==> src/rtl/superscalar_ctrl_stage.sv <==
// Decode-stage control for a WAYS-wide MIPS bundle: decode, branch resolve, squash, ID/EX, mult FSM.
// Optional macro LINK_EN adds jal/jr decoding with linke/jre outputs.
module superscalar_ctrl_stage #(
  parameter int unsigned WAYS     = 2,
  parameter int unsigned MULT_LAT = 4
) (
  input  logic                  clk,
  input  logic                  reset,
  input  logic [32*WAYS-1:0]    instrd,
  input  logic [WAYS-1:0]       validd,
  input  logic [WAYS-1:0]       equald,
  input  logic                  stalld,
  input  logic                  flushe,
  output logic [1:0]            pcsrcd,
  output logic [$clog2(WAYS):0] takenslotd,
  output logic                  multstalld,
  output logic [WAYS-1:0]       vale,
  output logic [WAYS-1:0]       regwritee,
  output logic [WAYS-1:0]       memtorege,
  output logic [WAYS-1:0]       memwritee,
  output logic [WAYS-1:0]       alusrce,
  output logic [WAYS-1:0]       regdste,
  output logic [WAYS-1:0]       multsele,
  output logic [WAYS-1:0]       signe,
  output logic [3*WAYS-1:0]     alucontrole
`ifdef LINK_EN
  ,
  output logic [WAYS-1:0]       linke,
  output logic [WAYS-1:0]       jre
`endif
);

  localparam int unsigned TW = $clog2(WAYS) + 1;
  localparam int unsigned CW = (MULT_LAT > 1) ? $clog2(MULT_LAT) : 1;

  typedef enum logic {StIdle, StBusy} state_e;

  logic [WAYS-1:0]   w_regwrite, w_memtoreg, w_memwrite, w_alusrc, w_regdst, w_multsel, w_sign;
  logic [WAYS-1:0]   w_beq, w_bne, w_jump;
  logic [3*WAYS-1:0] w_alu;
  logic [WAYS-1:0]   w_taken, w_live, w_issue;
  logic [3*WAYS-1:0] w_issue3;
  logic              w_mult_req;
`ifdef LINK_EN
  logic [WAYS-1:0]   w_link, w_jr;
  logic [WAYS-1:0]   r_link;
`endif

  state_e            r_state, w_state_next;
  logic [CW-1:0]     r_cnt, w_cnt_next;

  logic [WAYS-1:0]   r_val, r_regwrite, r_memtoreg, r_memwrite, r_alusrc, r_regdst, r_multsel;
  logic [WAYS-1:0]   r_sign;
  logic [3*WAYS-1:0] r_alu;

  always_comb begin : decode
    logic [5:0] op;
    logic [5:0] fn;
    w_regwrite = '0;
    w_memtoreg = '0;
    w_memwrite = '0;
    w_alusrc   = '0;
    w_regdst   = '0;
    w_multsel  = '0;
    w_sign     = '0;
    w_beq      = '0;
    w_bne      = '0;
    w_jump     = '0;
    w_alu      = '0;
`ifdef LINK_EN
    w_link     = '0;
    w_jr       = '0;
`endif
    for (int k = 0; k < WAYS; k++) begin
      op = instrd[32*k+26 +: 6];
      fn = instrd[32*k +: 6];
      case (op)
        6'b000000: begin
          w_regwrite[k] = 1'b1;
          w_regdst[k]   = 1'b1;
          w_sign[k]     = 1'b1;
          case (fn)
            6'b100000: w_alu[3*k +: 3] = 3'b010;
            6'b100001: begin
              w_alu[3*k +: 3] = 3'b010;
              w_sign[k]       = 1'b0;
            end
            6'b100010: w_alu[3*k +: 3] = 3'b110;
            6'b100011: begin
              w_alu[3*k +: 3] = 3'b110;
              w_sign[k]       = 1'b0;
            end
            6'b100100: w_alu[3*k +: 3] = 3'b000;
            6'b100101: w_alu[3*k +: 3] = 3'b001;
            6'b101010: w_alu[3*k +: 3] = 3'b111;
            6'b011000: begin
              w_alu[3*k +: 3] = 3'b010;
              w_multsel[k]    = 1'b1;
            end
`ifdef LINK_EN
            6'b001000: begin
              w_regwrite[k] = 1'b0;
              w_regdst[k]   = 1'b0;
              w_jump[k]     = 1'b1;
              w_jr[k]       = 1'b1;
            end
`endif
            // Unknown funct is a NOP: nothing may write.
            default: begin
              w_regwrite[k] = 1'b0;
              w_regdst[k]   = 1'b0;
              w_sign[k]     = 1'b0;
            end
          endcase
        end
        6'b100011: begin
          w_regwrite[k]   = 1'b1;
          w_memtoreg[k]   = 1'b1;
          w_alusrc[k]     = 1'b1;
          w_sign[k]       = 1'b1;
          w_alu[3*k +: 3] = 3'b010;
        end
        6'b101011: begin
          w_memwrite[k]   = 1'b1;
          w_alusrc[k]     = 1'b1;
          w_sign[k]       = 1'b1;
          w_alu[3*k +: 3] = 3'b010;
        end
        6'b000100: begin
          w_beq[k]        = 1'b1;
          w_sign[k]       = 1'b1;
          w_alu[3*k +: 3] = 3'b110;
        end
        6'b000101: begin
          w_bne[k]        = 1'b1;
          w_sign[k]       = 1'b1;
          w_alu[3*k +: 3] = 3'b110;
        end
        6'b001000, 6'b001001: begin
          w_regwrite[k]   = 1'b1;
          w_alusrc[k]     = 1'b1;
          w_sign[k]       = (op == 6'b001000);
          w_alu[3*k +: 3] = 3'b010;
        end
        6'b000010: begin
          w_jump[k] = 1'b1;
          w_sign[k] = 1'b1;
        end
`ifdef LINK_EN
        6'b000011: begin
          w_jump[k]     = 1'b1;
          w_link[k]     = 1'b1;
          w_regwrite[k] = 1'b1;
          w_sign[k]     = 1'b1;
        end
`endif
        default: ;
      endcase
    end
  end

  // Oldest taken slot wins; everything younger than it is squashed.
  always_comb begin : resolve
    logic found;
    found      = 1'b0;
    pcsrcd     = 2'b00;
    takenslotd = TW'(WAYS);
    w_taken    = '0;
    w_live     = '0;
    for (int k = 0; k < WAYS; k++) begin
      w_taken[k] = validd[k] & ((w_beq[k] & equald[k]) | (w_bne[k] & ~equald[k]) | w_jump[k]);
      w_live[k]  = ~found;
      if (!found && w_taken[k]) begin
        found      = 1'b1;
        pcsrcd     = w_jump[k] ? 2'b10 : 2'b01;
        takenslotd = TW'(k);
      end
    end
  end

  always_comb begin
    w_issue  = validd & w_live;
    w_issue3 = '0;
    for (int k = 0; k < WAYS; k++) begin
      w_issue3[3*k +: 3] = {3{w_issue[k]}};
    end
    w_mult_req = |(w_issue & w_multsel);
  end

  always_ff @(posedge clk) begin
    if (reset) begin
      r_state <= StIdle;
      r_cnt   <= '0;
    end else begin
      r_state <= w_state_next;
      r_cnt   <= w_cnt_next;
    end
  end

  always_comb begin
    w_state_next = r_state;
    w_cnt_next   = r_cnt;
    unique case (r_state)
      StIdle: begin
        if (w_mult_req && !stalld && !flushe) begin
          w_state_next = StBusy;
          w_cnt_next   = CW'(MULT_LAT - 1);
        end
      end
      StBusy: begin
        w_cnt_next = r_cnt - CW'(1);
        if (r_cnt == CW'(1)) begin
          w_state_next = StIdle;
          w_cnt_next   = '0;
        end
      end
    endcase
  end

  always_comb begin
    multstalld = (r_state == StBusy) && w_mult_req;
  end

  // Squashed or invalid slots load all-zero controls so no write can escape.
  always_ff @(posedge clk) begin
    if (reset || flushe) begin
      r_val      <= '0;
      r_regwrite <= '0;
      r_memtoreg <= '0;
      r_memwrite <= '0;
      r_alusrc   <= '0;
      r_regdst   <= '0;
      r_multsel  <= '0;
      r_sign     <= '0;
      r_alu      <= '0;
`ifdef LINK_EN
      r_link     <= '0;
`endif
    end else if (!(stalld || multstalld)) begin
      r_val      <= w_issue;
      r_regwrite <= w_regwrite & w_issue;
      r_memtoreg <= w_memtoreg & w_issue;
      r_memwrite <= w_memwrite & w_issue;
      r_alusrc   <= w_alusrc & w_issue;
      r_regdst   <= w_regdst & w_issue;
      r_multsel  <= w_multsel & w_issue;
      r_sign     <= w_sign & w_issue;
      r_alu      <= w_alu & w_issue3;
`ifdef LINK_EN
      r_link     <= w_link & w_issue;
`endif
    end
  end

  assign vale        = r_val;
  assign regwritee   = r_regwrite;
  assign memtorege   = r_memtoreg;
  assign memwritee   = r_memwrite;
  assign alusrce     = r_alusrc;
  assign regdste     = r_regdst;
  assign multsele    = r_multsel;
  assign signe       = r_sign;
  assign alucontrole = r_alu;
`ifdef LINK_EN
  assign linke       = r_link;
  assign jre         = w_jr & w_issue;
`endif

endmodule

==> config.mk <==
export PLATFORM = ihp-sg13g2
export DESIGN_NAME = superscalar_ctrl_stage
export DESIGN_NICKNAME = d
export VERILOG_FILES = /design/src/rtl/superscalar_ctrl_stage.sv
export SDC_FILE = /design/constraint.sdc
export NUM_CORES = 1
export LEC_CHECK = 0
export ABC_AREA = 0
export BUFFER_PORTS_ARGS = -buffer_cell sg13g2_buf_2
export CAP_MARGIN = 20
export CORE_MARGIN = 30
export CORE_UTILIZATION = 48
export DETAILED_ROUTE_END_ITERATION = 6
export HOLD_SLACK_MARGIN = 0.15
export PLACE_DENSITY = 0.82
export SLEW_MARGIN = 25
export SYNTH_ARGS = -nofsm -noshare
export SYNTH_HDL_FRONTEND = slang
export SYNTH_SLANG_ARGS = --single-unit
==> constraint.sdc <==
create_clock -name clk -period 1.5 [get_ports clk]
set_clock_uncertainty 0.05 [all_clocks]
set_input_delay 0.15 -clock clk [delete_from_list [all_inputs] [get_ports clk]]
set_output_delay 0.15 -clock clk [all_outputs]
set_load 0.02 [all_outputs]
==> ihp-sg13g2_excerpts/config.mk <==
# From ihp-sg13g2/config.mk (excerpt)
# The design's config.mk overrides what is set with ?=.
export DONT_USE_CELLS += \
sg13g2_lgcp_1 \
sg13g2_sighold \
sg13g2_slgcp_1 \
sg13g2_dfrbp_2
export IO_PLACER_V ?= Metal2
export IO_PLACER_H ?= Metal3
export CORE_MARGIN ?= 17.5
export PLACE_DENSITY ?= 0.65
export MIN_ROUTING_LAYER    ?= Metal2
export MAX_ROUTING_LAYER    ?= Metal5
==> ihp-sg13g2_excerpts/tech.lef <==
# From ihp-sg13g2/lef/sg13g2_tech.lef (excerpt)
LAYER Metal1
  TYPE ROUTING ;
  DIRECTION HORIZONTAL ;
  PITCH 0.42 ;
  WIDTH 0.16 ;
END Metal1
LAYER Metal2
  TYPE ROUTING ;
  DIRECTION VERTICAL ;
  PITCH 0.48 ;
  WIDTH 0.20 ;
END Metal2
LAYER Metal3
  TYPE ROUTING ;
  DIRECTION HORIZONTAL ;
  PITCH 0.42 ;
  WIDTH 0.20 ;
END Metal3
LAYER Metal4
  TYPE ROUTING ;
  DIRECTION VERTICAL ;
  PITCH 0.48 ;
  WIDTH 0.20 ;
END Metal4
LAYER Metal5
  TYPE ROUTING ;
  DIRECTION HORIZONTAL ;
  PITCH 0.42 ;
  WIDTH 0.20 ;
END Metal5
# From ihp-sg13g2/lef/sg13g2_stdcell.lef (excerpt)
SITE CoreSite
  CLASS CORE ;
  SIZE 0.48 BY 3.78 ;
END CoreSite
==> ihp-sg13g2_excerpts/setRC.tcl <==
# From ihp-sg13g2/setRC.tcl (excerpt)
# kohm/um and pF/um, for estimates until the routed wires are extracted.
set_layer_rc -layer Metal2 -resistance 2.53519E-03 -capacitance 1.69121E-04
set_layer_rc -layer Metal3 -resistance 1.54329E-03 -capacitance 1.82832E-04
set_layer_rc -layer Metal4 -resistance 6.31424E-04 -capacitance 1.66454E-04
set_layer_rc -layer Metal5 -resistance 6.84051E-04 -capacitance 8.57431E-05
set_wire_rc -signal -resistance 2.07259E-03 -capacitance 1.73072E-04
set_wire_rc -clock -resistance 2.48603E-03 -capacitance 1.44812E-04
==> ihp-sg13g2_excerpts/cells.lib <==
/* An excerpt, not the whole library; the values are those that the flow read. Cells: for some kinds
   of gate, the type with the most total area after synthesis of run 1. It also covers part of the
   worst setup path after layout of run 1. Some of that path's arcs have their delay table, in full.
   The other tables are samples, cut to their first index points. Everything else is left out. */
/* ihp-sg13g2/lib/sg13g2_stdcell_typ_1p20V_25C.lib */
library (sg13g2_stdcell_typ_1p20V_25C) {
  delay_model : table_lookup;
  capacitive_load_unit (1,pf);
  leakage_power_unit : "1pW";
  time_unit : "1ns";
  voltage_unit : "1V";
  input_threshold_pct_fall : 50;
  input_threshold_pct_rise : 50;
  nom_temperature : 25;
  nom_voltage : 1.2;
  output_threshold_pct_fall : 50;
  output_threshold_pct_rise : 50;
  slew_lower_threshold_pct_fall : 20;
  slew_lower_threshold_pct_rise : 20;
  slew_upper_threshold_pct_fall : 80;
  slew_upper_threshold_pct_rise : 80;
  operating_conditions (sg13g2_stdcell_typ_1p20V_25C) {
    process : 1;
    temperature : 25;
    voltage : 1.2;
  }
  power_lut_template (POWER_7x7ds1) {
    variable_1 : input_transition_time;
    variable_2 : total_output_net_capacitance;
  }
  lu_table_template (TIMING_DELAY_7x7ds1) {
    variable_1 : input_net_transition;
    variable_2 : total_output_net_capacitance;
  }
  power_lut_template (passive_POWER_7x1ds1) {
    variable_1 : input_transition_time;
  }
  cell (sg13g2_a21oi_1) {
    area : 9.072;
    cell_leakage_power : 114.477;
    pin (Y) {
      direction : "output";
      function : "!((A1*A2)+B1)";
      timing () {
        related_pin : "A1";
        timing_sense : negative_unate;
        timing_type : combinational;
        cell_fall (TIMING_DELAY_7x7ds1) {
          index_1 ("0.0186, 0.0966, 0.174, 0.3294, 0.6408, 1.263, 2.5074");
          index_2 ("0.001, 0.0234, 0.039, 0.0648, 0.108, 0.18, 0.3");
          values ( \
            "0.0394872, 0.134277, 0.198303, 0.303911, 0.480465, 0.77393, 1.26324", \
            "0.0686326, 0.176287, 0.240891, 0.346468, 0.522885, 0.816986, 1.30587", \
            "0.0868663, 0.213236, 0.281434, 0.38842, 0.564757, 0.85844, 1.34795", \
            "0.112125, 0.271752, 0.351187, 0.467424, 0.647851, 0.941855, 1.43065", \
            "0.147382, 0.359059, 0.459309, 0.598676, 0.801644, 1.10879, 1.59943", \
            "0.194549, 0.483526, 0.615471, 0.796653, 1.04631, 1.40214, 1.92879", \
            "0.256659, 0.649864, 0.832757, 1.07519, 1.40579, 1.85542, 2.48437" \
          );
        }
      }
      internal_power () {
        related_pin : "B1";
        rise_power (POWER_7x7ds1) {
          index_1 ("0.0186, 0.0966");
          index_2 ("0.001, 0.0234, 0.039");
          values ( \
            "0.00220478, 0.00264468, 0.0026041", \
            "0.00214634, 0.00240001, 0.00244723" \
          );
        }
      }
    }
    pin (A1) {
      direction : "input";
      capacitance : 0.00301392;
    }
    pin (A2) {
      direction : "input";
      capacitance : 0.00304949;
    }
    pin (B1) {
      direction : "input";
      capacitance : 0.00287829;
    }
  }
  cell (sg13g2_dfrbpq_1) {
    area : 48.9888;
    cell_leakage_power : 510.516;
    pin (Q) {
      direction : "output";
      function : "IQ";
    }
    pin (CLK) {
      direction : "input";
      capacitance : 0.00276968;
      internal_power () {
        rise_power (passive_POWER_7x1ds1) {
          index_1 ("0.0186, 0.0966");
          values ( \
            "0.0110468, 0.0106605" \
          );
        }
      }
    }
    pin (D) {
      direction : "input";
      capacitance : 0.00141962;
    }
    pin (RESET_B) {
      direction : "input";
      capacitance : 0.00508666;
    }
    ff (IQ,IQN) {
      clear : "RESET_B'";
      clocked_on : "CLK";
      next_state : "D";
    }
  }
  cell (sg13g2_nand2b_1) {
    area : 9.072;
    cell_leakage_power : 128.618;
    pin (Y) {
      direction : "output";
      function : "!(!A_N*B)";
    }
    pin (A_N) {
      direction : "input";
      capacitance : 0.00224218;
    }
    pin (B) {
      direction : "input";
      capacitance : 0.00302537;
    }
  }
  cell (sg13g2_nor3_2) {
    area : 16.3296;
    pin (Y) {
      direction : "output";
      function : "!(A+B+C)";
      timing () {
        related_pin : "B";
        timing_sense : negative_unate;
        timing_type : combinational;
        cell_rise (TIMING_DELAY_7x7ds1) {
          index_1 ("0.0186, 0.0966, 0.174, 0.3294, 0.6408, 1.263, 2.5074");
          index_2 ("0.001, 0.0468, 0.078, 0.1296, 0.216, 0.36, 0.6");
          values ( \
            "0.0646975, 0.269395, 0.406645, 0.633352, 1.01275, 1.64505, 2.69874", \
            "0.0892436, 0.298488, 0.43628, 0.663492, 1.04352, 1.67575, 2.72967", \
            "0.103805, 0.324675, 0.46273, 0.689967, 1.07028, 1.70316, 2.75697", \
            "0.121817, 0.374676, 0.516109, 0.744561, 1.12484, 1.75806, 2.81241", \
            "0.144463, 0.459076, 0.61494, 0.853322, 1.23753, 1.87139, 2.92623", \
            "0.178861, 0.584793, 0.771326, 1.04058, 1.44919, 2.09473, 3.1501", \
            "0.233236, 0.762208, 1.00207, 1.33103, 1.8054, 2.50736, 3.5984" \
          );
        }
      }
    }
    pin (A) {
      direction : "input";
      capacitance : 0.00575969;
    }
    pin (B) {
      direction : "input";
      capacitance : 0.0057518;
    }
    pin (C) {
      direction : "input";
      capacitance : 0.00557185;
    }
  }
}
Yosys cells after proc, flatten, opt, wreduce, memory -nomap -nowiden
Index checks and enable logic that the tools add are counted.
- bits in registers: 25
- bits of input ports: 72
- add/sub/neg operators: 1
- equal/unequal tests: 32
- mux-type cells: 43
- bitwise logic cells: 23
- reduce and logical (&&, ||, !) cells: 30
- operators by type and width (cell ; number):
    $eq 6x6->1 const B ; 18
    $mux 1 ; 25
    $eq 6x3->1 const B ; 4
    $eq 6x4->1 const B ; 4
    $pmux 3 s4 ; 2
    $pmux 3 s3 ; 2
    $and 2x2->2 ; 8
    $mux 2 ; 8
    $reduce_or 8->1 ; 2
    $reduce_or 2->1 ; 7
    $eq 6x2->1 const B ; 2
    $eq 6x5->1 const B ; 2
    $logic_not 6->1 ; 2
    $reduce_or 3->1 ; 4
    $reduce_or 6->1 ; 2
    $reduce_or 5->1 ; 2
    $reduce_or 4->1 ; 2
    $and 1x1->1 ; 6
    $and 6x6->6 ; 1
    $pmux 1 s2 ; 3
    $pmux 1 s3 ; 2
    $logic_and 1x1->1 ; 4
    $not 1->1 ; 4
    $or 1x1->1 ; 4
    6 further kinds ; 9

Depth between registers and ports, before layout
Gate-level depths: netlist of run 1.
- depth after elaboration: 15
- depth in mapped cells: 10
- depth with buffers taken out: 6

Least setup slack after synthesis of run 1
Ideal clock, no wire load.
- kind: in2reg
- from: input instrd[29]
- to: register r_memwrite[1] (netlist: memwritee[1])
- library setup time: 0.126 ns
- data arrival time: 1.234 ns
- slack: 0.090 ns
- stages on the path: 10
- path buffers: 4
- path through: buf_8 -> nor3_2 -> and4_1 -> buf_8 -> nor3_2 -> a221oi_1 -> buf_4 -> buf_8 -> nand4_1 -> a21oi_1
- longest elaborated chain between the ends: 13
- elaborated cells between the ends (all ways): 21
- classes of those cells: eq/ne: 3; mux: 5; bitwise: 9; reduce/logical: 4
- ends and longest elaborated chain (element ; RTL line ; RTL):
    from (decl) ; 9 ; input logic [32*WAYS-1:0] instrd,
    $eq 6x3->1 ; 77 ; case (op)
    $mux 1 ; 77 ;
    $and 1x1->1 ; 171 ; w_taken[k] = validd[k] & ((w_beq[k] & equald[k]) | (w_bne[k] & ~equald[k]) | w_jump[k]);
    $or 1x1->1 (2 in series) ; 171 ;
    $and 1x1->1 ; 171 ;
    $mux 1 ; 173 ; if (!found && w_taken[k]) begin
    $not 1->1 ; 172 ; w_live[k] = ~found;
    $and 2x2->2 ; 182 ; w_issue = validd & w_live;
    $and 2x2->2 ; 187 ; w_mult_req = |(w_issue & w_multsel);
    $reduce_or 2->1 ; 187 ;
    $logic_and 1x1->1 ; 221 ; multstalld = (r_state == StBusy) && w_mult_req;
    $logic_or 1x1->1 ; 239 ; end else if (!(stalld || multstalld)) begin
    to (signal assigned) ; 243 ; r_memwrite <= w_memwrite & w_issue;
    to (decl) ; 52 ; logic [WAYS-1:0] r_val, r_regwrite, r_memtoreg, r_memwrite, r_alusrc, r_regdst, r_multsel;
Several ways; a longest one is shown, not always the timed one.
A chain may end at the register's enable or synchronous reset.

Final worst setup path of run 1
- from: input instrd[27]
- to: output takenslotd[1]
- longest elaborated chain between the ends: 10
- elaborated cells between the ends (all ways): 16
- classes of those cells: eq/ne: 3; mux: 6; bitwise: 5; reduce/logical: 2
- ends and longest elaborated chain (element ; RTL line ; RTL):
    $eq 6x3->1 ; 77 ;
    $mux 1 ; 77 ;
    $and 1x1->1 ; 171 ;
    $or 1x1->1 ; 171 ;
    $or 1x1->1 (*) ; 171 ;
    $and 1x1->1 (*) ; 171 ;
    $mux 1 ; 173 ;
    $logic_not 1->1 ; 173 ;
    $logic_and 1x1->1 ; 173 ;
    $mux 2 (*) ; 173 ;
    to (decl) ; 15 ; output logic [$clog2(WAYS):0] takenslotd,
Mark *: on every way between the ends. The rest lies on a longest branch, timed or not.

Cells and area after synthesis of run 1, for the excerpt's cell types
- instances and area (library cell ; number ; total area (sq um)):
    dfrbpq_1 ; 25 ; 1224.7
    a21oi_1 ; 26 ; 235.9
    nand2b_1 ; 24 ; 217.7
    nor3_2 ; 3 ; 49.0
    types not in the excerpt (32) ; 146 ; 1513.1
    total ; 224 ; 3240.4

Cell delays on the worst setup path of the routed design of run 1
Loads are pin plus wire capacitance. Wire resistance can move a delay away from a plain table lookup.
- kind: in2out
- input arrival: 0.1500 ns
- arc by arc (library cell ; arc ; edges ; input wire delay (ns) ; input transition (ns) ; load capacitance (pF) ; cell delay (ns) ; output arrival (ns)):
    buf_2 ; A to X ; fall to fall ; 0.0001 ; 0.0002 ; 0.0289 ; 0.0895 ; 0.2395
    nor3_2 ; B to Y ; fall to rise ; 0.0003 ; 0.0555 ; 0.0107 ; 0.1202 ; 0.3600
    and4_1 ; D to X ; rise to rise ; 0.0001 ; 0.1035 ; 0.0116 ; 0.2088 ; 0.5689
    buf_2 ; A to X ; rise to rise ; 0.0001 ; 0.0701 ; 0.0310 ; 0.1270 ; 0.6960
    nor4_2 ; B to Y ; rise to fall ; 0.0004 ; 0.0732 ; 0.0071 ; 0.0595 ; 0.7559
    nand3_1 ; B to Y ; fall to rise ; 0.0000 ; 0.0439 ; 0.0076 ; 0.0588 ; 0.8148
    a21oi_1 ; A1 to Y ; rise to fall ; 0.0000 ; 0.0557 ; 0.0069 ; 0.0798 ; 0.8946
    nor4_1 ; C to Y ; fall to rise ; 0.0000 ; 0.0630 ; 0.0033 ; 0.1383 ; 1.0330
    buf_2 ; A to X ; rise to rise ; 0.0000 ; 0.1205 ; 0.0230 ; 0.1352 ; 1.1681
- data arrival time: 1.1685 ns
- required time: 1.3000 ns
- slack: 0.1315 ns

==> impl_summary.log, run 1 <==
INFO  metric power_density_over_the_cells = 335 nW/um^2
INFO  metric post_synth_instance_area = 3240 um^2
INFO  metric worst_path_largest_cell_delay = 0.21 ns
INFO  metric worst_hold_slack = 0.187 ns
INFO  metric mapped_avg_cell_area = 14.5 um^2
INFO  metric cts_root_buf = buf_4
INFO  metric slew_violations = 0
INFO  metric core_area = 6480 um^2
INFO  metric globalRouteOverflowTotal = 0
INFO  metric placement.io_buffers = 58
INFO  metric cts_tree = done
INFO  metric vdd_ir_drop_max = 4280 uV
INFO  metric wire_length_of_the_first_global_routing_pass = 12,100 um
INFO  metric insertion_delay = 0.19 ns
INFO  metric required_time_of_the_critical_path = 1.30 ns
INFO  metric die_h = 142 um
INFO  metric drc_errors = 0
INFO  metric timing.final.crit_share = 0.912
INFO  metric yosysWarningCount = 1
INFO  metric first_global_vias = 1,881
INFO  metric place_worst_setup_slack = -0.00477 ns
INFO  metric drt-initial-drc-count = 144
INFO  metric start_util = 0.500
INFO  metric min_path_type = primary input to flip-flop
INFO  metric timing.critical_path.from_type = primary input
INFO  metric floorplan.die_area = 20,200 um^2
INFO  metric final_antenna_net_count = 0
INFO  metric routed_wire_length_per_instance = 24.1 um
INFO  metric sequential_share_of_the_synthesized_area = 0.378
INFO  metric timing.critical_path.arrival = 1.17 ns
INFO  metric critPathMostFrequentCell = buf_2
INFO  metric cts_setup_buffers = 0
INFO  metric drt_first_pass_iters = 4
INFO  metric postRouteWirelength = 7940 um
INFO  metric grt_start_max_net_pins = 9
INFO  metric holdCritStartpoint = instrd[61]
INFO  metric floorplan.rows = 21
INFO  metric area.growth.synth_to_final = 25.8%
INFO  metric routabilityCongestion = 0.517
INFO  metric track_usage = 0.0540
INFO  metric hpwl_dp = 6770 um
INFO  metric r2r.worst_path.cells = 7
INFO  metric largest_fanout_of_any_net_on_the_critical_path = 7
INFO  metric slowest_stage = and4_1
INFO  metric regToRegStartpoint = r_state
INFO  metric netlist_instances = 224
INFO  metric antenna_violations_before_repair = 0
INFO  metric worst_slack = 0.132 ns
INFO  metric worstMarginPinSlew = 0.303 ns
INFO  metric fmax = 731 MHz
INFO  metric num_vias = 1,866
INFO  metric die_width = 142 um
INFO  metric finalHoldViolCount = 0
INFO  metric tap_cells = 0
INFO  metric reg2reg_to = memwritee[0]
INFO  metric slew_headroom = 0.879
INFO  metric yosys.cell_types.count = 36
INFO  metric cts.sinks = 25
INFO  metric type_of_destination_of_the_critical_path = primary output
INFO  metric drive_above_1_share = 0.239
INFO  metric min_period = 1.37 ns
INFO  metric finish.net_count = 401
INFO  metric cell_chain_of_the_critical_path = buf_2, nor3_2, and4_1, buf_2, nor4_2, nand3_1, a21oi_1, nor4_1, buf_2
INFO  metric power.leakage = 161 nW
INFO  metric rrSetupSlack = 0.32 ns
INFO  metric critical_path_class = primary input to primary output
INFO  metric number_of_buffers_created_by_cts = 5
INFO  metric report.final.setup_viol = 0
INFO  metric run_status = completed
INFO  metric clk_pin_slew_worst_paths = 0.05 ns
INFO  metric antenna-diode-count = 0
INFO  metric setup_repair_after_global_routing_missed_its_margin = false
INFO  metric startpoint = instrd[27]
INFO  metric synth_seq_cells = 25
INFO  metric cts.htree.levels = 2
INFO  metric number_of_max_fanout_violations_in_the_final_report = 0
INFO  metric vias_per_cell = 5.65
INFO  metric drv.max_cap_violation_count = 0
INFO  metric clk_path_buf_depth = 2
INFO  metric timing.critical_path.to = takenslotd[1]
INFO  metric floorplan.io_pins = 99
## cell families after synthesis
| group | after synthesis | share of synthesized area |
|---|---|---|
| muxes | 3 | 0.0179 |
| DFF | 25 | 0.378 |
| other | 1 | 0.00224 |
| xor gates and xnor gates | 3 | 0.0134 |
| and+or+nand+nor | 119 | 0.349 |
| AOI/OAI and AO/OA | 53 | 0.162 |
| buffers and inverters | 20 | 0.0767 |
## critical path: cells and delay by family
family / cells / cell delay, ns
simple gates: 5 / 0.59
buf+inv: 3 / 0.36
compound gates: 1 / 0.08
## cell type report
class	instances	area [um^2]
inverters	10	54.4
clock inverters	3	16.3
repair buffers	84	767
fillers	395	2400
tie cells	25	181
clock buffers	5	72.6
multi-input cells	178	1760
flip-flops and latches	25	1220
## routing by layer
layer,track usage,up-vias,routed length [um]
Metal3,0.0802,51,3340
Metal1,-,995,-
Metal5,0,-,0
Metal4,0,0,191
Metal2,0.143,820,4410
## flip-flops by register name, indices dropped and copies added (netlist names)
name         count
vale             2
regdste          2
memwritee        2
alusrce          2
r_state          1
alucontrole      6
r_cnt            2
memtorege        2
signe            2
regwritee        2
multsele         2
## cell usage in the layout (no fill, tap or decap), types with 2 or more instances in the layout
master          n
or2_1           6
nor3_1          8
nand3b_1        2
nor3_2          3
xor2_1          2
nor2_1         16
nand4_1         2
a221oi_1        5
nand3_1        18
mux2_2          2
buf_2          63
dlygate4sd3_1   3
inv_1          13
a22oi_1         2
buf_4           5
and2_1          4
nor2b_1        11
buf_1          17
dfrbpq_1       25
a21oi_1        26
nand2_1         9
nand2b_1       24
a21o_1          4
o21ai_1        16
nor4_1          8
tiehi          25
## worst min path at each step
stage	depth (start not counted)	slack, ns	endpoint
2_1_floorplan	1	0.16	r_cnt[1]
3_3_place_gp	2	0.24	memwritee[1]
3_5_place_dp	2	0.25	memwritee[1]
4_1_cts	4	0.18	memtorege[1]
5_1_grt	4	0.20	memtorege[1]
6_report	4	0.19	memtorege[1]
## report_power, final
| group | switching, W | total [W] | internal (W) |
|---|---|---|---|
| clock | 0.000148 | 0.000278 | 0.000129 |
| combinational | 0.0000956 | 0.000177 | 0.0000811 |
| sequential | 0.00000266 | 0.000911 | 0.000908 |
## synthesized netlist by cell type, drive strengths merged
| cell | count | area [um^2] |
|---|---|---|
| nand3b | 2 | 25.4 |
| a21oi | 26 | 236 |
| or3 | 2 | 27.2 |
| dfrbpq | 25 | 1220 |
| a21o | 4 | 50.8 |
| xnor2 | 1 | 14.5 |
| or2 | 6 | 54.4 |
| a221oi | 5 | 72.6 |
| nand2 | 9 | 65.3 |
| nand3 | 18 | 163 |
| inv | 10 | 54.4 |
| dlygate4sd2 | 1 | 14.5 |
| and2 | 4 | 36.3 |
| nand4 | 2 | 21.8 |
| nor4 | 9 | 109 |
| and4 | 2 | 30.8 |
| nand2b | 24 | 218 |
| xor2 | 2 | 29.0 |
| buf | 9 | 180 |
| nor3 | 11 | 122 |
| or4 | 2 | 30.8 |
| nor2b | 12 | 112 |
| nor2 | 16 | 116 |
| tiehi | 1 | 7.26 |
| o21ai | 16 | 145 |
| a22oi | 2 | 21.7 |
| mux2 | 3 | 58.1 |
## through the flow
| stage | cell area, um^2 | std cells | utilization | TNS [ns] | total power, W |
|---|---|---|---|---|---|
| after global placement | 3940 | 319 | 0.608 | 0 | 0.00109 |
| after global routing | 4080 | 330 | 0.629 | 0 | 0.00141 |
| final | 4080 | 330 | 0.629 | 0 | 0.00137 |
| after CTS | 4070 | 330 | 0.629 | 0 | 0.00137 |
| after floorplan | 3410 | 248 | - | 0 | 0.00103 |
| after detailed placement | 3940 | 319 | 0.608 | -0.00603 | 0.00109 |
## repair_timing
action	CTS	global route
hold buffers	3	0
endpoints found under the hold margin	5	0
gates resized for setup	0	2
setup endpoints to repair	0	1
Power figures use the tool's default switching activity.
==> run 2, diff against run 1 <==
- CORE_MARGIN: 30 -> not set
- CORE_UTILIZATION: 48 -> 52
- PLACE_DENSITY: 0.82 -> 0.87
- clock period: 1.5 -> 1.7 ns (I/O delays scaled with it)
==> run 2 against run 1 <==
Die area shrank 36%. Critical path depth did not move. Sequential power decreased by 12%. Largest cell class unchanged. Largest power group unchanged.
==> impl_summary.log, run 2 (same netlist as run 1, synthesis figures left out) <==
INFO  metric drc_errors = 0
INFO  metric comb_power_share = 0.123
INFO  metric fmax = 650 MHz
INFO  metric cts_tree = done
INFO  metric drive_above_1_share = 0.233
INFO  metric power.leakage = 136 nW
INFO  metric floorplan.rows = 20
INFO  metric switching_power = 0.000223 W
INFO  metric postRouteWirelength = 6780 um
INFO  metric required_time_of_the_critical_path = 1.48 ns
INFO  metric finalHoldViolCount = 0
INFO  metric worst_slack = 0.163 ns
INFO  metric placement.io_buffers = 58
INFO  metric clk_pin_slew_worst_paths = 0.05 ns
INFO  metric vias_per_cell = 5.57
INFO  metric largest_fanout_of_any_net_on_the_critical_path = 8
INFO  metric min_path_type = primary input to flip-flop
INFO  metric power_density_over_the_cells = 302 nW/um^2
INFO  metric drv.max_cap_violation_count = 0
INFO  metric slew_headroom = 0.884
INFO  metric pwr-share-seq = 0.666
INFO  metric setup_repair_after_global_routing_missed_its_margin = false
INFO  metric routabilityCongestion = 0.505
INFO  metric final_antenna_net_count = 0
INFO  metric clock_power_share = 0.211
INFO  metric netSwitchingFraction = 0.185
INFO  metric final_common_cell = buf_2
INFO  metric timing.critical_path.from_type = primary input
INFO  metric multi_input_area = 1760 um^2
INFO  metric timing.final.crit_share = 0.904
INFO  metric cts_root_buf = buf_4
INFO  metric worstMarginPinSlew = 0.291 ns
INFO  metric cts.htree.levels = 2
INFO  metric hpwl_dp = 5630 um
INFO  metric grt_start_max_net_pins = 9
INFO  metric run_status = completed
INFO  metric critical_path_class = primary input to primary output
INFO  metric globalRouteOverflowTotal = 0
INFO  metric report.final.setup_viol = 0
INFO  metric slew_violations = 0
INFO  metric clk_path_buf_depth = 2
INFO  metric min_period = 1.54 ns
INFO  metric timing.setup.tns = 0 ns
INFO  metric number_of_buffers_created_by_cts = 5
INFO  metric drt-initial-drc-count = 114
INFO  metric internal_power = 0.000983 W
INFO  metric track_usage = 0.0754
INFO  metric cts.sinks = 25
INFO  metric tap_cells = 0
INFO  metric vdd_ir_drop_max = 1560 uV
INFO  metric wire_length_of_the_first_global_routing_pass = 11,000 um
INFO  metric cts_hold_buffers = 3
INFO  metric start_util = 0.548
INFO  metric first_global_vias = 1,887
INFO  metric drt_first_pass_iters = 4
INFO  metric antenna-diode-count = 0
INFO  metric cp_num_buf_inv = 3
INFO  metric num_vias = 1,792
INFO  metric timing.critical_path.arrival = 1.32 ns
INFO  metric cts_setup_buffers = 0
INFO  metric crit_family = simple AND/OR/NAND/NOR gates
INFO  metric die_h = 114 um
INFO  metric core_area = 5910 um^2
INFO  metric type_of_destination_of_the_critical_path = primary output
INFO  metric area.growth.synth_to_final = 23.3%
INFO  metric finish.net_count = 393
INFO  metric cell_chain_of_the_critical_path = buf_2, nor3_2, and4_1, buf_1, nor4_1, nand2_1, a21oi_1, nor4_1, buf_2
INFO  metric routed_wire_length_per_instance = 21.1 um
INFO  metric worst_path_largest_cell_delay = 0.21 ns
INFO  metric place_worst_setup_slack = 0.128 ns
INFO  metric floorplan.io_pins = 99
INFO  metric floorplan.die_area = 13,000 um^2
INFO  metric die_width = 114 um
INFO  metric insertion_delay = 0.20 ns
INFO  metric antenna_violations_before_repair = 0
INFO  metric slowest_stage = and4_1
INFO  metric nFillCells = 320
INFO  metric number_of_max_fanout_violations_in_the_final_report = 0
INFO  metric commonest_cells_after_routing_fill_and_taps_aside = buf_2, a21oi_1, dfrbpq_1, tiehi, nand2b_1
INFO  metric ff_latch_area = 1220 um^2
INFO  metric postCtsResizedCells = 0
INFO  metric largest_register_ff_count = 6
-- run 2: changes by cell type in the layout (fill, tap and decap cells not counted) --
cell,before,now
buf_8,1,0
buf_2,63,60
buf_1,17,13
-- run 2: per-stage QoR --
step                      hold WS, ns  total power (W)  utilization  instance area, um^2  cells
after floorplan                 0.176         0.000907            -                 3410    248
after global placement          0.240         0.000954        0.652                 3860    311
after detailed placement        0.245         0.000958        0.652                 3860    311
after CTS                       0.169          0.00121        0.676                 4000    322
after global routing            0.179          0.00125        0.676                 4000    322
final                           0.175          0.00121        0.676                 4000    322
-- run 2: worst min-delay path: cells and delay by family --
family | cells | cell delay [ns]
AND/OR/NAND/NOR | 1 | 0.06
buffers and inverters | 1 | 0.10
AO/OA/AOI/OAI | 1 | 0.06
-- run 2: final cells by class --
class                      count  area share
timing repair buffer          76       0.172
multi-input combinational    178       0.440
clock buffer                   5      0.0182
tie                           25      0.0454
inverter                      10      0.0136
sequential                    25       0.306
clock inverter                 3     0.00409
-- run 2: power by group through the flow --
stage          Clock [W]  Sequential (W)  Combinational [W]
2_1_floorplan          0        0.000819          0.0000885
3_3_place_gp           0        0.000815           0.000140
3_5_place_dp           0        0.000815           0.000143
4_1_cts         0.000262        0.000803           0.000148
5_1_grt         0.000282        0.000802           0.000165
6_report        0.000255        0.000803           0.000148
-- run 2: routing by layer --
layer / global-route usage / vias up / wire, um
Metal5: 0 / - / 0
Metal4: 0 / 0 / 168
Metal3: 0.117 / 48 / 2980
Metal2: 0.193 / 764 / 3630
Metal1: - / 980 / -
-- run 2: worst paths after layout --
| check | start | to | slack [ns] | depth (start not counted) |
|---|---|---|---|---|
| worst max register to register | r_state | multsele[1] | 0.54 | 7 |
| worst max-delay path | instrd[29] | takenslotd[1] | 0.16 | 9 |
| worst min-delay path | instrd[29] | memwritee[0] | 0.18 | 3 |
| worst min register to register | memwritee[0] | memwritee[0] | 0.26 | 2 |
==> run 3, diff against run 2 <==
- CORE_UTILIZATION: 52 -> 53
- CTS_BUF_LIST: not set -> sg13g2_buf_4
- PLACE_DENSITY: 0.87 -> 0.89
==> run 3 against run 2 <==
Fmax down 3.6%. Via count up 2.1%. Sequential share of layout area down 0.21 points. Non-clock buffer count up 1. Register-to-register slack worse by 0.06 ns. Hold slack better by 0.015 ns. Utilization up 0.88 points. Global-route usage down 0.099 points. Die area down 1.3%. Cell count up 0.31%. Power down 0.11%. Critical path type unchanged. Critical endpoint is now takenslotd[0]. Largest cell class unchanged.
==> impl_summary.log, run 3 (same netlist as run 1, synthesis figures left out) <==
INFO  metric floorplan.die_area = 12,800 um^2
INFO  metric place_worst_setup_slack = 0.0620 ns
INFO  metric vias_per_cell = 5.66
INFO  metric core_area = 5880 um^2
INFO  metric nFillCells = 322
INFO  metric postRouteWirelength = 6740 um
INFO  metric final_antenna_net_count = 0
INFO  metric run_status = completed
INFO  metric die_width = 113 um
INFO  metric track_usage = 0.0744
INFO  metric final_common_cell = buf_2
INFO  metric hpwl_dp = 5580 um
INFO  metric tap_cells = 0
INFO  metric timing.final.crit_share = 0.938
INFO  metric fmax = 627 MHz
INFO  metric drt_first_pass_iters = 4
INFO  metric clk_path_buf_depth = 2
INFO  metric rrSetupSlack = 0.48 ns
INFO  metric critical_path_class = primary input to primary output
INFO  metric cts_tree = done
INFO  metric setup_repair_after_global_routing_missed_its_margin = false
INFO  metric largest_register_ff_count = 6
INFO  metric floorplan.rows = 20
INFO  metric cts_root_buf = buf_4
INFO  metric grt_start_max_net_pins = 9
INFO  metric routabilityCongestion = 0.505
INFO  metric report.final.setup_viol = 0
INFO  metric finish.net_count = 394
INFO  metric largest_fanout_of_any_net_on_the_critical_path = 8
INFO  metric commonest_cells_after_routing_fill_and_taps_aside = buf_2, a21oi_1, dfrbpq_1, tiehi, nand2b_1
INFO  metric slew_headroom = 0.871
INFO  metric timing.critical_path.from_type = primary input
INFO  metric power.leakage = 131 nW
INFO  metric slew_violations = 0
INFO  metric required_time_of_the_critical_path = 1.48 ns
INFO  metric vdd_ir_drop_max = 2660 uV
INFO  metric min_period = 1.59 ns
INFO  metric num_vias = 1,829
INFO  metric worst_slack = 0.105 ns
INFO  metric wire_length_of_the_first_global_routing_pass = 10,700 um
INFO  metric min_path_type = primary input to flip-flop
INFO  metric routed_wire_length_per_instance = 20.9 um
INFO  metric cts.sinks = 25
INFO  metric worstMarginPinSlew = 0.323 ns
INFO  metric number_of_buffers_created_by_cts = 5
INFO  metric placement.io_buffers = 58
INFO  metric finalHoldViolCount = 0
INFO  metric drt-initial-drc-count = 63
INFO  metric antenna-diode-count = 0
INFO  metric floorplan.io_pins = 99
INFO  metric area.growth.synth_to_final = 24.2%
INFO  metric die_h = 113 um
INFO  metric start_util = 0.551
INFO  metric antenna_violations_before_repair = 0
INFO  metric number_of_max_fanout_violations_in_the_final_report = 0
INFO  metric globalRouteOverflowTotal = 0
INFO  metric cts.htree.levels = 2
INFO  metric clk_pin_slew_worst_paths = 0.05 ns
INFO  metric first_global_vias = 1,869
INFO  metric timing.setup.tns = 0 ns
INFO  metric type_of_destination_of_the_critical_path = primary output
INFO  metric insertion_delay = 0.19 ns
INFO  metric timing.critical_path.arrival = 1.37 ns
INFO  metric drv.max_cap_violation_count = 0
INFO  metric drc_errors = 0
INFO  metric drive_above_1_share = 0.241
INFO  metric power_density_over_the_cells = 299 nW/um^2
[run 3: critical path, cell delays in order]
cell and delay [ns]:
buf_2 0.10, nor2_1 0.06, and4_2 0.11, buf_1 0.14, nor4_2 0.31, nand3_1 0.16, a21oi_1 0.12, or2_1 0.10
buf_2 0.10
[run 3: area by class of cell]
cell class                 count  area [um^2]  area share
multi-input combinational    178         1770       0.440
sequential                    25         1220       0.304
timing repair buffer          77          704       0.175
tie                           25          181      0.0451
clock buffer                   5         72.6      0.0180
inverter                      10         54.4      0.0135
clock inverter                 3         16.3     0.00406
[run 3: per-layer routing]
layer / vias to the layer above / wire, um / global-route usage / part of all wire
Metal1: 984 / - / - / -
Metal4: 0 / 206 / 0 / 0.031
Metal5: - / 0 / 0 / 0
Metal2: 796 / 3620 / 0.192 / 0.54
Metal3: 49 / 2920 / 0.115 / 0.43
[run 3: what timing repair did]
| action | 4_1_cts | 5_1_grt |
|---|---|---|
| setup endpoints to repair | 0 | 3 |
| gates resized for setup | 0 | 1 |
| hold buffers | 3 | 0 |
| setup buffers | 0 | 0 |
| endpoints found under the hold margin | 5 | 0 |
[run 3: stage by stage]
stage               total power [W]  std cells   util  area, um^2  hold WS (ns)
global route                0.00125        323  0.685        4020         0.199
floorplan                  0.000907        248      -        3410         0.176
finish                      0.00121        323  0.685        4020         0.190
detailed placement         0.000959        313  0.660        3880         0.241
global placement           0.000956        313  0.660        3880         0.239
CTS                         0.00121        324  0.684        4020         0.189
[run 3: path summary, 6_finish.rpt]
path | depth (start not counted) | from | end
max | 9 | instrd[29] | takenslotd[0]
min | 3 | instrd[29] | memwritee[0]
max reg2reg | 7 | r_state | memtorege[1]
min reg2reg | 2 | memwritee[1] | memwritee[1]
[run 3: report_power, final]
part           switching (W)  internal [W]
Combinational      0.0000815     0.0000696
Clock               0.000136      0.000114
Sequential        0.00000242      0.000801
